$ cat config.mk
export PLATFORM = asap7
export DESIGN_NAME = led_display_row_driver
export DESIGN_NICKNAME = d
export VERILOG_FILES = /design/src/rtl/led_display_row_driver_pkg.sv /design/src/rtl/led_display_row_driver_shifter.sv /design/src/rtl/led_display_row_driver.sv
export SDC_FILE = /design/constraint.sdc
export NUM_CORES = 1
export LEC_CHECK = 0
export ABC_CLOCK_PERIOD_IN_PS = 560
export BUFFER_PORTS_ARGS = -buffer_cell BUFx2_ASAP7_75t_R
export CORE_MARGIN = 1
export CORE_UTILIZATION = 60
export CORNER = TC
export DETAILED_ROUTE_END_ITERATION = 7
export PLACE_DENSITY = 0.9
export REMOVE_ABC_BUFFERS = 1
export SLEW_MARGIN = 20
export SYNTH_ARGS = -nofsm -noshare
export SYNTH_HDL_FRONTEND = slang
export SYNTH_HIERARCHICAL = 1
export SYNTH_MINIMUM_KEEP_SIZE = 0
export SYNTH_SLANG_ARGS = --single-unit
$ cat constraint.sdc
# times in ps, capacitances in fF
create_clock -name clk_in -period 560 [get_ports clk_in]
set_input_delay 56 -clock clk_in [delete_from_list [all_inputs] [get_ports clk_in]]
set_output_delay 56 -clock clk_in [all_outputs]
set_load 1 [all_outputs]
$ cat src/rtl/led_display_row_driver_pkg.sv
// Shared panel types for the LED display pipeline: row content layout,
// panel address width and the row driver phase encoding.
package led_display_row_driver_pkg;

    localparam int GL_NUM_COL_PIXELS = 16;
    localparam int GL_PANEL_ADDR_W   = 4;
    localparam int GL_COL_IDX_W      = (GL_NUM_COL_PIXELS > 1) ? $clog2(GL_NUM_COL_PIXELS) : 1;

    typedef logic [GL_COL_IDX_W-1:0] col_idx_t;

    typedef struct packed {
        logic [GL_NUM_COL_PIXELS-1:0] blue;
        logic [GL_NUM_COL_PIXELS-1:0] green;
        logic [GL_NUM_COL_PIXELS-1:0] red;
    } rgb_half_t;

    typedef struct packed {
        rgb_half_t top;
        rgb_half_t bot;
    } rgb_row_t;

    localparam int GL_RGB_ROW_W = $bits(rgb_row_t);

    typedef enum logic [2:0] {IDLE, SHIFT, BLANK, LATCH, SHOW} led_drv_state_t;

    // Panel pin order is {B,G,R} for one column of one half
    function automatic logic [2:0] pixel_bits(input rgb_half_t half, input col_idx_t idx);
        return {half.blue[idx], half.green[idx], half.red[idx]};
    endfunction

endpackage

$ cat src/rtl/led_display_row_driver_shifter.sv
// Serialises one captured row onto the panel RGB pins, highest column first,
// with a CLK_DIV-prescaled shift clock; done is high on the last shift cycle.
module led_row_shifter
    import led_display_row_driver_pkg::*;
#(
    parameter int CLK_DIV = 2
) (
    input  logic     clk_in,
    input  logic     reset_in,
    input  logic     start,
    input  rgb_row_t row,
    output logic [2:0] rgb_top,
    output logic [2:0] rgb_bot,
    output logic     panel_clk,
    output logic     done
);

    localparam int       DIV_W    = (CLK_DIV > 1) ? $clog2(CLK_DIV) : 1;
    localparam logic [DIV_W-1:0] DIV_LAST = DIV_W'(CLK_DIV - 1);
    localparam col_idx_t COL_LAST = col_idx_t'(GL_NUM_COL_PIXELS - 1);

    rgb_row_t           row_q;
    col_idx_t           col_q;
    col_idx_t           col_nxt;
    logic [DIV_W-1:0]   div_q;
    logic               clk_q;
    logic               busy_q;
    logic [2:0]         top_q;
    logic [2:0]         bot_q;
    logic               div_end;

    assign div_end   = (div_q == DIV_LAST);
    assign col_nxt   = col_q - 1'b1;
    assign done      = busy_q && clk_q && div_end && (col_q == '0);
    assign rgb_top   = top_q;
    assign rgb_bot   = bot_q;
    assign panel_clk = clk_q;

    // Data changes only on the falling edge of the panel clock, so it is
    // stable for the whole low phase and held through the high phase.
    always_ff @(posedge clk_in) begin
        if (reset_in) begin
            row_q  <= '0;
            col_q  <= '0;
            div_q  <= '0;
            clk_q  <= 1'b0;
            busy_q <= 1'b0;
            top_q  <= '0;
            bot_q  <= '0;
        end else if (start) begin
            row_q  <= row;
            col_q  <= COL_LAST;
            div_q  <= '0;
            clk_q  <= 1'b0;
            busy_q <= 1'b1;
            top_q  <= pixel_bits(row.top, COL_LAST);
            bot_q  <= pixel_bits(row.bot, COL_LAST);
        end else if (busy_q) begin
            if (div_end) begin
                div_q <= '0;
                clk_q <= !clk_q;
                if (clk_q) begin
                    if (col_q == '0) begin
                        busy_q <= 1'b0;
                    end else begin
                        col_q <= col_nxt;
                        top_q <= pixel_bits(row_q.top, col_nxt);
                        bot_q <= pixel_bits(row_q.bot, col_nxt);
                    end
                end
            end else begin
                div_q <= div_q + 1'b1;
            end
        end
    end

endmodule

$ cat src/rtl/led_display_row_driver.sv
// HUB75 row driver: takes one row per handshake and runs shift, blank, latch
// and show phases. Define LED_ROW_DRIVER_BRIGHTNESS_EN to add brightness_in.
module led_display_row_driver
    import led_display_row_driver_pkg::*;
#(
    parameter int CLK_DIV      = 2,
    parameter int BLANK_CYCLES = 4,
    parameter int LATCH_CYCLES = 2,
    parameter int SHOW_CYCLES  = 2048
) (
    input  logic                       clk_in,
    input  logic                       reset_in,
    input  logic [GL_RGB_ROW_W-1:0]    row_in,
    input  logic                       row_valid_in,
    output logic                       row_ready_out,
    input  logic [GL_PANEL_ADDR_W-1:0] row_address_in,
`ifdef LED_ROW_DRIVER_BRIGHTNESS_EN
    input  logic [3:0]                 brightness_in,
`endif
    output logic [2:0]                 panel_rgb_top_out,
    output logic [2:0]                 panel_rgb_bot_out,
    output logic                       panel_clk_out,
    output logic                       panel_lat_out,
    output logic                       panel_oe_n_out,
    output logic [GL_PANEL_ADDR_W-1:0] panel_addr_out,
    output logic                       row_done_out
);

    localparam int CNT_MAX_BL = (BLANK_CYCLES > LATCH_CYCLES) ? BLANK_CYCLES : LATCH_CYCLES;
    localparam int CNT_MAX    = (CNT_MAX_BL > SHOW_CYCLES) ? CNT_MAX_BL : SHOW_CYCLES;
    localparam int CNT_W      = $clog2(CNT_MAX);

    typedef logic [CNT_W-1:0] cnt_t;

    localparam cnt_t BLANK_LAST = cnt_t'(BLANK_CYCLES - 1);
    localparam cnt_t LATCH_LAST = cnt_t'(LATCH_CYCLES - 1);
    localparam cnt_t SHOW_LAST  = cnt_t'(SHOW_CYCLES - 1);
`ifdef LED_ROW_DRIVER_BRIGHTNESS_EN
    localparam int   SHOW_STEP  = SHOW_CYCLES / 16;
`endif

    led_drv_state_t             state_q, state_d;
    cnt_t                       cnt_q, cnt_d;
    logic                       start;
    logic                       shift_done;
    logic                       in_window;
    logic                       lat_d, oe_n_d, done_d, latch_entry;
    logic [GL_PANEL_ADDR_W-1:0] addr_cap_q;
    logic [GL_PANEL_ADDR_W-1:0] addr_q;
    logic                       lat_q, oe_n_q, done_q;
`ifdef LED_ROW_DRIVER_BRIGHTNESS_EN
    logic [3:0]                 bright_q;
`endif

    assign row_ready_out  = (state_q == IDLE) && !reset_in;
    assign panel_lat_out  = lat_q;
    assign panel_oe_n_out = oe_n_q;
    assign panel_addr_out = addr_q;
    assign row_done_out   = done_q;

    led_row_shifter #(
        .CLK_DIV (CLK_DIV)
    ) u_shifter (
        .clk_in    (clk_in),
        .reset_in  (reset_in),
        .start     (start),
        .row       (rgb_row_t'(row_in)),
        .rgb_top   (panel_rgb_top_out),
        .rgb_bot   (panel_rgb_bot_out),
        .panel_clk (panel_clk_out),
        .done      (shift_done)
    );

    always_ff @(posedge clk_in) begin
        if (reset_in) begin
            state_q <= IDLE;
            cnt_q   <= '0;
        end else begin
            state_q <= state_d;
            cnt_q   <= cnt_d;
        end
    end

    // Panel pins are registered from the next-state view so LAT/OE_N line up
    // exactly with the phase they belong to and never glitch.
    always_comb begin
        state_d = state_q;
        cnt_d   = cnt_q;
        start   = 1'b0;
        case (state_q)
            IDLE: begin
                if (row_valid_in && row_ready_out) begin
                    state_d = SHIFT;
                    start   = 1'b1;
                end
            end
            SHIFT: begin
                if (shift_done) begin
                    state_d = BLANK;
                    cnt_d   = '0;
                end
            end
            BLANK: begin
                if (cnt_q == BLANK_LAST) begin
                    state_d = LATCH;
                    cnt_d   = '0;
                end else begin
                    cnt_d = cnt_q + 1'b1;
                end
            end
            LATCH: begin
                if (cnt_q == LATCH_LAST) begin
                    state_d = SHOW;
                    cnt_d   = '0;
                end else begin
                    cnt_d = cnt_q + 1'b1;
                end
            end
            SHOW: begin
                if (cnt_q == SHOW_LAST) begin
                    state_d = IDLE;
                    cnt_d   = '0;
                end else begin
                    cnt_d = cnt_q + 1'b1;
                end
            end
            default: begin
                state_d = IDLE;
                cnt_d   = '0;
            end
        endcase

`ifdef LED_ROW_DRIVER_BRIGHTNESS_EN
        in_window = (int'(cnt_d) < (int'(bright_q) + 1) * SHOW_STEP);
`else
        in_window = 1'b1;
`endif
        lat_d       = (state_d == LATCH);
        oe_n_d      = !((state_d == SHOW) && in_window);
        done_d      = (state_d == SHOW) && (cnt_d == SHOW_LAST);
        latch_entry = (state_d == LATCH) && (state_q != LATCH);
    end

    always_ff @(posedge clk_in) begin
        if (reset_in) begin
            addr_cap_q <= '0;
            addr_q     <= '0;
            lat_q      <= 1'b0;
            oe_n_q     <= 1'b1;
            done_q     <= 1'b0;
        end else begin
            if (start) begin
                addr_cap_q <= row_address_in;
            end
            if (latch_entry) begin
                addr_q <= addr_cap_q;
            end
            lat_q  <= lat_d;
            oe_n_q <= oe_n_d;
            done_q <= done_d;
        end
    end

`ifdef LED_ROW_DRIVER_BRIGHTNESS_EN
    // Brightness is taken at LATCH entry so the SHOW window of this row
    // cannot change underneath it.
    always_ff @(posedge clk_in) begin
        if (reset_in) begin
            bright_q <= '0;
        end else if (latch_entry) begin
            bright_q <= brightness_in;
        end
    end
`endif

endmodule
After elaboration in Yosys (flattened, before gate mapping)
Cells that the tools add are included.

$lt $le $gt $ge: 1. $add $sub $neg: 3. Equal/unequal tests: 12. Shifts and indexed selects: 0. $mul: 0. Multiplexer cells: 46. Bitwise gates (word level): 0. Reductions and logical operators: 18. Div/mod/pow operators: 0.

Operator list (number): 11-bit case mux with 5 select lines (1); 3-bit two-way mux (15); 11-bit two-way mux (4); 1-bit binary-select mux with 4-bit select (6); 11-bit equality test, second input constant (2); 4-bit two-way mux (5); 3-bit case mux with 5 select lines (1); 1-bit two-way mux (14); 11-bit by 1-bit adder with 11-bit output, second input constant (1); 11-bit by 1-bit equality test with 1-bit output, second input constant (1); 11-bit by 2-bit equality test with 1-bit output, second input constant (1); 3-bit by 2-bit equality test with 1-bit output, second input constant (3); 1-bit logical AND (7); 3-bit equality test, second input constant (2); 2-bit nonzero test (3); 4-bit by 5-bit < comparator with 1-bit output, second input constant (1); 4-bit zero test (1); 4-bit AND reduction (1); 4-bit by 1-bit subtractor with 4-bit output, second input constant (1); 3-bit by 1-bit equality test with 1-bit output, second input constant (1); 1-bit zero test (3); 3-bit zero test (1); 3-bit by 2-bit inequality test with 1-bit output, second input constant (1); 2-bit inequality test, second input constant (1); other kinds (3) (3).

Bits in read-only memories: 0. Bits in writable memories: 0. Output and inout port bits: 15. Memories kept: 0. Register bits: 134. Logic and storage cells: 99. Input bits: 103. Bits in latches: 0.

Logic depth before layout (Yosys ltp)
Gate-level depths: netlist (run 1).

Word-level depth: 8. Gate-level depth with buffers: 11. Depth with buffers taken out: 8.

By module
Netlist (run 1), hierarchy kept.

Modules (own cells, without submodules): led_row_shifter (cells an instance 518, area an instance 74.722 µm², instances 1, seq. area each 31.784 µm²); led_display_row_driver (cells an instance 176, area an instance 21.535 µm², instances 1, seq. area each 7.290 µm²).

Worst setup path before layout (run 1)
Ideal clock, no wire load.

Kind: input to register. Start: input reset_in. End: register u_shifter/row_q[44] in the netlist's numbering. Path slack: 175.4 ps. Data arrival time: 364.4 ps. Buffers on the path: 4. Data required time: 539.8 ps. Setup time: 20.2 ps. Stages on the path: 11. Cells stage by stage: BUFx2 -> INVx1 -> AND4x1 -> NAND2x1 -> INVx1 -> BUFx2 -> INVx1 -> BUFx3 -> BUFx3 -> NAND2x1 -> OA211x2.

Word-level cells in the longest chain between the ends: 5.

Ends and longest elaborated chain: start, declared (line led_display_row_driver.sv:12) `input logic reset_in,`; 1-bit zero test (line led_display_row_driver.sv:55) `assign row_ready_out = (state_q == IDLE) && !reset_in;`; 1-bit logical AND (line led_display_row_driver.sv:55); via row_ready_out (line led_display_row_driver.sv:15) `output logic row_ready_out,`; 1-bit logical AND (line led_display_row_driver.sv:92) `if (row_valid_in && row_ready_out) begin`; 1-bit two-way mux (line led_display_row_driver.sv:92); 1-bit two-way mux (line led_display_row_driver.sv:90) `case (state_q)`; via start (line led_display_row_driver.sv:44) `logic start;`; end signal, assigned (line led_display_row_driver_shifter.sv:51) `row_q <= row;`; end, declared (line led_display_row_driver_shifter.sv:22) `rgb_row_t row_q;`.

The timed path passes the listed nets, and every way through them passes these cells. A chain may end at the register's enable or synchronous reset.

Worst setup path after layout (run 1)
Start: register state_q[0]. End: register u_shifter/row_q[54] in the netlist's numbering.

Word-level cells in the longest chain between the ends: 5.

Ends and longest elaborated chain: start, declared (line led_display_row_driver.sv:42) `led_drv_state_t state_q, state_d;`; start signal, assigned (line led_display_row_driver.sv:79) `state_q <= state_d;`; 3-bit zero test * (line led_display_row_driver.sv:55, led_display_row_driver.sv:90); 1-bit logical AND (line led_display_row_driver.sv:55); 1-bit logical AND (line led_display_row_driver.sv:92); 1-bit two-way mux (line led_display_row_driver.sv:92); 1-bit two-way mux * (line led_display_row_driver.sv:90); via start (line led_display_row_driver.sv:44).

The timed path passes the listed nets; every way through them passes the cells marked *.

==> impl_metrics.json, run 1 <==
{
  "outcome": "complete, no violations",
  "p_leak_nw": 99.89,
  "synthCells": 694,
  "grt_pass1_wl_um": 3080,
  "core_um2": 156.9,
  "synth_comb_area_leader": "compound AO/OA/AOI/OAI gates",
  "yosys_warnings": 33,
  "start_kind": "flop",
  "grt_max_degree": 82,
  "period_share_pct": 77.77,
  "worstSetupPathType": "flop to flop",
  "cts_root_buf": "BUFx4",
  "setup_slack_ps": 124.5,
  "cts_buffers": 17,
  "final_common_cell": "BUFx2",
  "wl_m3_um": 1086,
  "port_buffers": 117,
  "wl_m2_um": 656,
  "critical_path_peak_fanout": 81,
  "crit_start": "state_q[0]",
  "netlist_top_cells_area": "DFFHQNx1 (41%), OA211x2 (13%), NAND2x1 (9.5%), AO21x1 (3.1%), BUFx2 (3.0%)",
  "drtAntennaViolNets": 0,
  "synthFlopType": "DFFHQNx1",
  "totalWireLength_um": 2025,
  "synth_compound_area_share_pct": 30.90,
  "cp-endpoint": "u_shifter/row_q[54]",
  "hp-class": "primary input to flop",
  "synthArstFlopShare_pct": 0,
  "layout_common_cells": "BUFx2 (185), DFFHQNx1 (134), NAND2x1 (105)",
  "synth-simple-area-share_pct": 20.01,
  "ir_drop_uv": 2501,
  "dr.pass1.iters": 4,
  "rows": 46,
  "max_freq_mhz": 2296,
  "synth.distinct_cells": 40,
  "drt-initial-drc-count": 218,
  "nets": 952,
  "setup_violations": 0,
  "globalplace.congestion": 0.5796,
  "r2r-end": "u_shifter/row_q[54]",
  "drc_errors": 0,
  "via_per_inst": 7.609,
  "period_minus_slack_ps": 435.5,
  "clock_latency_ps": 85,
  "antennaDiodeCount": 0,
  "r2r-start": "state_q[0]",
  "clk_path_buf_depth": 2,
  "synth_top_area_cell": "DFFHQNx1",
  "drive_gt1_share_pct": 47.22,
  "synth_xor_area_share_pct": 1.348,
  "yosysSeqAreaShare_pct": 40.59,
  "synth.top_cell.area_share_pct": 40.59,
  "die-height_um": 14.67,
  "fill_cells": 655,
  "route.m4.wl_um": 209,
  "p_total_uw": 789.9,
  "slew_headroom_pct": 42.32,
  "syn2layout_area_growth_pct": 19.36,
  "syn_area_per_cell_um2": 0.1387,
  "cts_resized": 0,
  "synthAdderAreaFrac_pct": 0,
  "grt_util_all_layers_pct": 11.14,
  "vias": 7259,
  "dp_slack_ps": 138.6,
  "clkSinkCount": 134,
  "overflow": 0,
  "boundaryPins": 118,
  "h-tree-depth": 4,
  "cts_setup_buffers": 0,
  "reg2reg_slack_ps": 124,
  "dieWidth_um": 14.67,
  "cts_tree": "done",
  "die-area_um2": 215.1,
  "power_density_mw_per_mm2": 6876,
  "critPathCaptureType": "flop",
  "final_max_slew_viol_count": 0,
  "wire_per_inst_um": 2.123,
  "synth_area_um2": 96.26,
  "drv_cap": 0,
  "arrival_ps": 505,
  "worst_slew_pin_slew_ps": 184.6,
  "grt_pass1_vias": 6733,
  "rsz0062_at_grt": "false",
  "start_util_pct": 61.33,
  "ys_ff_latch": 134,
  "path_clk_slew_ps": 15,
  "crit_required_ps": 630,
  "fin_worst_skew_ps": 5.816,
  "hold_viol": 0,
  "post-dp-hpwl_um": 1392,
  "ff2ff_path_depth": 8
}
## cell families after synthesis
family | Yosys count
and+or+nand+nor | 212
buffers and inverters | 107
DFF | 134
AOI/OAI and AO/OA | 233
xor gates and xnor gates | 8
## synthesized netlist by cell type (6+ instances only)
library cell  count
AND2x2           25
AND3x1           15
AND4x1            8
AO21x1           34
AO32x1            6
AOI211x1         15
AOI21x1          16
AOI221x1          7
BUFx2            40
BUFx3             8
BUFx6f            6
DFFHQNx1        134
INVx1            52
NAND2x1         105
NOR2x1           12
OA211x2         104
OA21x2           10
OA22x2            7
OA31x2            9
OAI22x1           8
OR3x1            21
OR4x1            10
XNOR2x2           6
## how the worst min path moves through the flow
stage | from | end | slack [ps] | depth (start not counted)
detailed placement | u_shifter/row_q[31] | u_shifter/row_q[31] | 52 | 1
finish | row_in[43] | u_shifter/row_q[43] | 4 | 2
global placement | u_shifter/row_q[47] | u_shifter/row_q[47] | 52 | 1
CTS | row_in[15] | u_shifter/row_q[15] | 1 | 3
floorplan | u_shifter/row_q[15] | u_shifter/row_q[15] | 50 | 1
global route | row_in[32] | u_shifter/row_q[32] | -0.5 | 2
## registers in the layout, summed over array words and instances (netlist names)
register and cells:
addr_cap_q 4, row_done_out 1, u_shifter/busy_q 1, panel_oe_n_out 1
u_shifter/rgb_bot 3, u_shifter/col_q 4, u_shifter/panel_clk 1, u_shifter/rgb_top 3
state_q 3, u_shifter/row_q 96, u_shifter/div_end 1, panel_addr_out 4
cnt_q 11, panel_lat_out 1
## worst max-delay path, cell delays in order, from the launching register on
cell      delay [ps]
DFFHQNx1          77
AND4x1            45
NAND2x1           15
INVx1             12
BUFx3             35
INVx4             57
BUFx10            64
NAND2x1           35
OA211x2           30
## timing repair
action	4_1_cts	5_1_grt
hold buffers	7	58
hold endpoints to repair	7	58
setup endpoints to repair	0	0
## power breakdown
group	internal (mW)	switching, mW	leakage (nW)
Combinational	0.0654	0.0592	60.5
Clock	0.224	0.118	9.41
Sequential	0.309	0.0140	30.0
Total	0.598	0.192	99.9
## metrics by stage
stage	cell area (um2)	utilization (%)	instances	hold slack, ps	TNS (ps)
5_1_grt	114.9	73.21	954	-0.5321	0
6_report	114.9	73.21	954	3.585	0
3_5_place_dp	103.8	66.16	857	51.78	0
3_3_place_gp	103.8	66.16	857	51.65	0
2_1_floorplan	91.65	-	639	50.02	-39096
4_1_cts	110.7	70.51	896	0.9592	0
## layer usage
layer	global-route usage [%]	part of all wire, %
M3	23.71	54
M6	0	0
M7	0	0
M2	22.78	32
M5	3.627	3.6
M4	3.964	10
## layout make-up
cell class / instances / area (um2) / area share, %
Clock buffer: 27 / 5.861 / 5.102
Clock inverter: 5 / 0.4666 / 0.4061
Inverter: 52 / 2.333 / 2.030
Multi-Input combinational cell: 453 / 50.30 / 43.78
Sequential cell: 134 / 39.07 / 34.01
Tap cell: 92 / 2.683 / 2.335
Timing Repair Buffer: 191 / 14.17 / 12.34
(Power assumes the default switching activity.)
==> run 2, diff against run 1 <==
Settings changed: ABC_CLOCK_PERIOD_IN_PS 560 to 410, CORE_UTILIZATION 60 to 58, PLACE_DENSITY 0.9 to 0.88.
Clock period 560 ps to 410 ps, I/O delays scaled along.
==> impl_metrics.json, run 2 (synthesized netlist as in run 1, its figures left out) <==
{
  "outcome": "complete, no violations",
  "cts_setup_buffers": 0,
  "layout_common_cells": "BUFx2 (263), DFFHQNx1 (134), NAND2x1 (105)",
  "clkSinkCount": 134,
  "switching_share_pct": 25.71,
  "fill_cells": 643,
  "max_freq_mhz": 2774,
  "power_frac_seq_pct": 42.2,
  "grt_util_all_layers_pct": 11.52,
  "final_common_cell": "BUFx2",
  "worst_slew_pin_slew_ps": 112.1,
  "start_util_pct": 59.02,
  "dr.pass1.iters": 4,
  "hp-class": "primary input to flop",
  "cts_buffers": 17,
  "period_share_pct": 87.93,
  "vias": 7708,
  "globalplace.congestion": 0.6010,
  "grt_pass1_wl_um": 3369,
  "drive_gt1_share_pct": 51.80,
  "critPathCaptureType": "flop",
  "grt_use_m2_pct": 23.69,
  "p_leak_nw": 104.9,
  "slew_headroom_pct": 64.96,
  "tns_ps": 0,
  "nets": 1036,
  "ctsHoldBuffers": 104,
  "clk_path_buf_depth": 2,
  "drv_cap": 0,
  "cts_resized": 0,
  "drtAntennaViolNets": 0,
  "largest_reg_flops": 96,
  "arrival_ps": 430,
  "clkPwrFrac_pct": 40.2,
  "clock_latency_ps": 88,
  "grt_max_degree": 52,
  "hold_viol": 0,
  "internal_power_uw": 778.5,
  "wire_per_inst_um": 2.131,
  "slowest_stage": "DFFHQNx1",
  "overflow": 0,
  "core_um2": 163.1,
  "grtUsagem4_pct": 4.283,
  "worstSetupPathType": "flop to flop",
  "setup_violations": 0,
  "cts_root_buf": "BUFx4",
  "via_per_inst": 7.426,
  "p_switching_uw": 269.5,
  "cts_tree": "done",
  "fin_worst_skew_ps": 9.979,
  "rows": 47,
  "p_total_mw": 1.048,
  "die-height_um": 14.88,
  "ir_drop_uv": 3157,
  "combPwrFrac_pct": 17.7,
  "top_register": "u_shifter/row_q",
  "drt-initial-drc-count": 267,
  "antennaDiodeCount": 0,
  "syn2layout_area_growth_pct": 25.39,
  "die-area_um2": 221.5,
  "drc_errors": 0,
  "h-tree-depth": 4,
  "crit_top_cell": "AND3x1",
  "largestRegisters": "u_shifter/row_q (96), cnt_q (11)",
  "max_stage_delay_ps": 67,
  "power_density_mw_per_mm2": 8684,
  "rsz0062_at_grt": "false",
  "totalWireLength_um": 2212,
  "top_usage_layer": "M3",
  "post-dp-hpwl_um": 1419,
  "path_clk_slew_ps": 15,
  "use_m3_pct": 24.34,
  "path_cells": "INVx1 > AND3x1 > AND3x1 > AO21x1 > OA211x2 > OAI22x1 > AND5x1 > AND4x1",
  "port_buffers": 117,
  "period_minus_slack_ps": 360.5,
  "dieWidth_um": 14.88,
  "critical_path_peak_fanout": 12,
  "crit_required_ps": 480,
  "start_kind": "flop",
  "final_max_slew_viol_count": 0,
  "boundaryPins": 118,
  "grt_pass1_vias": 7188
}
-- run 2: cell types whose count changed in the layout (fill, tap and decap cells not counted), sizes merged --
| cell | delta |
|---|---|
| BUF | +80 |
| CKINVDC | +1 |
| INV | +1 |
-- run 2: through the flow --
step           hold WS [ps]  setup slack (ps)  cell area, um2  utilization [%]  instances
2_1_floorplan         35.71            -594.3           91.65                -        639
3_3_place_gp          52.03             62.75           104.3            63.96        862
3_5_place_dp          52.45             53.21           104.3            63.96        862
4_1_cts             0.07815             54.31           117.6            72.13        996
5_1_grt            0.009839             41.11           120.7            74.00       1038
6_report              2.257             49.49           120.7            74.00       1038
-- run 2: path summary, 6_finish.rpt --
kind                             from             endpoint  slack [ps]  depth (start not counted)
setup / recovery     u_shifter/busy_q         row_done_out          49                          8
setup reg to reg     u_shifter/busy_q         row_done_out          49                          8
hold / removal             row_in[31]  u_shifter/row_q[31]           2                          4
hold reg to reg   u_shifter/row_q[31]  u_shifter/row_q[31]          54                          1
-- run 2: per-layer routing --
layer / share of wire, % / vias to the layer above / wire (um)
M6: 0 / 0 / 0
M1: - / 2974 / -
M5: 3.9 / 0 / 86
M3: 53 / 510 / 1172
M7: 0 / - / 0
M4: 9.5 / 85 / 211
M2: 33 / 4139 / 741
-- run 2: worst max-delay path: cells and delay by family (launching register included) --
| family | cells | cell delay [ps] |
|---|---|---|
| buffers and inverters | 1 | 13 |
| AOI/OAI and AO/OA | 3 | 127 |
| DFF | 1 | 67 |
| and+or+nand+nor | 4 | 134 |
-- run 2: power groups by stage --
stage / combinational [mW] / sequential (mW) / clock [mW]
2_1_floorplan: 0.135 / 0.454 / 0
3_3_place_gp: 0.155 / 0.453 / 0
3_5_place_dp: 0.157 / 0.453 / 0
4_1_cts: 0.175 / 0.442 / 0.420
5_1_grt: 0.192 / 0.443 / 0.434
6_report: 0.185 / 0.442 / 0.421
-- run 2: area by class of cell --
class | count | area [um2] | area share (%)
flip-flops and latches | 134 | 39.07 | 32.38
repair buffers | 275 | 20.51 | 17.00
clock buffers | 23 | 4.884 | 4.047
well taps | 94 | 2.741 | 2.271
clock inverters | 7 | 0.8456 | 0.7007
inverters | 52 | 2.333 | 1.933
multi-input cells | 453 | 50.30 | 41.68
==> run 3, diff against run 2 <==
Settings changed: REMOVE_ABC_BUFFERS 1 to default.
==> impl_metrics.json, run 3 (synthesized netlist as in run 1, its figures left out) <==
{
  "grt_pass1_vias": 7275,
  "rows": 47,
  "max_freq_mhz": 2724,
  "cts_setup_buffers": 0,
  "clkSinkCount": 134,
  "path_cells": "BUFx3 > INVx1 > NAND2x1 > OA222x2 > AOI221x1 > OA31x2",
  "critical_path_peak_fanout": 28,
  "final_max_slew_viol_count": 0,
  "via_per_inst": 7.632,
  "final_cells": 1007,
  "drt-initial-drc-count": 214,
  "start_util_pct": 59.02,
  "slowest_stage": "NAND2x1",
  "tns_ps": 0,
  "hold_viol": 0,
  "top_register": "u_shifter/row_q",
  "crit_required_ps": 478,
  "period_share_pct": 89.53,
  "power_density_mw_per_mm2": 9499,
  "p_total_mw": 1.137,
  "post-dp-hpwl_um": 1444,
  "vias": 7685,
  "hp-start": "row_in[95]",
  "largest_reg_flops": 96,
  "cts_root_buf": "BUFx4",
  "nets": 1003,
  "hold-path-cell-count": 4,
  "drtAntennaViolNets": 0,
  "drv_cap": 0,
  "ctsHoldBuffers": 106,
  "worstSetupPathType": "flop to flop",
  "setup_violations": 0,
  "grt_max_degree": 41,
  "syn2layout_area_growth_pct": 24.31,
  "critPathCaptureType": "flop",
  "hp-class": "primary input to flop",
  "grt_pass1_wl_um": 3514,
  "die-area_um2": 221.5,
  "overflow": 0,
  "clk_path_buf_depth": 2,
  "period_minus_slack_ps": 367.1,
  "port_buffers": 117,
  "antennaDiodeCount": 0,
  "top_usage_layer": "M2",
  "start_kind": "flop",
  "layout_common_cells": "BUFx2 (227), DFFHQNx1 (134), NAND2x1 (105)",
  "use_m3_pct": 25.25,
  "wire_per_inst_um": 2.220,
  "path_clk_slew_ps": 16,
  "p_leak_nw": 105.0,
  "ff2ff_path_depth": 6,
  "rsz0062_at_grt": "false",
  "reg2reg_slack_ps": 43,
  "grt_use_m2_pct": 25.53,
  "cts_tree": "done",
  "ir_drop_uv": 3906,
  "outcome": "complete, no violations",
  "final_common_cell": "BUFx2",
  "fin_worst_skew_ps": 7.340,
  "boundaryPins": 118,
  "dr.pass1.iters": 4,
  "cts_resized": 0,
  "arrival_ps": 435,
  "dp_cells": 865,
  "syn-num-nets": 797,
  "core_um2": 163.1,
  "h-tree-depth": 4,
  "totalWireLength_um": 2236,
  "dieWidth_um": 14.88,
  "fill_cells": 661,
  "clock_latency_ps": 85,
  "worst_slew_pin_slew_ps": 131.2,
  "globalplace.congestion": 0.5682,
  "drc_errors": 0,
  "drive_gt1_share_pct": 50.16,
  "largestRegisters": "u_shifter/row_q (96), cnt_q (11)",
  "grtUsagem4_pct": 4.160,
  "r2r-start": "u_shifter/col_q[1]",
  "slew_headroom_pct": 58.99,
  "r2r-end": "u_shifter/rgb_top[2]",
  "max_stage_delay_ps": 67,
  "grt_util_all_layers_pct": 12.15,
  "hold_path_end": "u_shifter/row_q[95]",
  "cts_buffers": 17,
  "die-height_um": 14.88
}
==> run 3: cell types whose count changed in the layout (fill, tap and decap cells not counted), sizes merged <==
cell / change
BUF: -31
==> run 3: power breakdown <==
group / switching, mW / internal, mW
Clock: 0.174 / 0.340
Sequential: 0.0208 / 0.422
Combinational: 0.0845 / 0.0959
==> run 3: worst max path at each step <==
stage	to	cells after the start	start
floorplan	u_shifter/row_q[44]	11	reset_in
global placement	row_done_out	8	u_shifter/div_end
detailed placement	row_done_out	8	u_shifter/div_end
CTS	row_done_out	8	u_shifter/div_end
global route	u_shifter/rgb_top[2]	6	u_shifter/col_q[1]
finish	u_shifter/rgb_top[2]	6	u_shifter/col_q[1]
==> run 3: critical path: cells and delay by family, from the launching register on <==
family | cells | cell delay (ps)
buffers and inverters | 2 | 106
AOI/OAI and AO/OA | 3 | 108
DFF | 1 | 53
and+or+nand+nor | 1 | 67
==> run 3: final cells by class <==
class	count	area [um2]	area share, %
clock buffers	25	6.313	5.276
multi-input cells	453	50.30	42.04
clock inverters	7	0.8602	0.7189
flip-flops and latches	134	39.07	32.66
repair buffers	242	18.04	15.07
well taps	94	2.741	2.291
inverters	52	2.333	1.950
==> run 3: through the flow <==
stage                     hold slack [ps]  cell area, um2  setup slack (ps)  util (%)
after floorplan                     49.20           96.26             40.44         -
after global placement              51.41           104.5             62.38     64.05
after detailed placement            52.03           104.5             54.81     64.05
after CTS                          0.1739           119.4             56.46     73.19
after global routing              0.03075           119.7             39.46     73.37
final                               3.783           119.7             42.91     73.37
==> run 3: metal layers <==
layer | wire, um | up-vias
M5 | 95 | 0
M7 | 0 | -
M2 | 754 | 4023
M4 | 262 | 109
M1 | - | 2912
M3 | 1125 | 641
M6 | 0 | 0
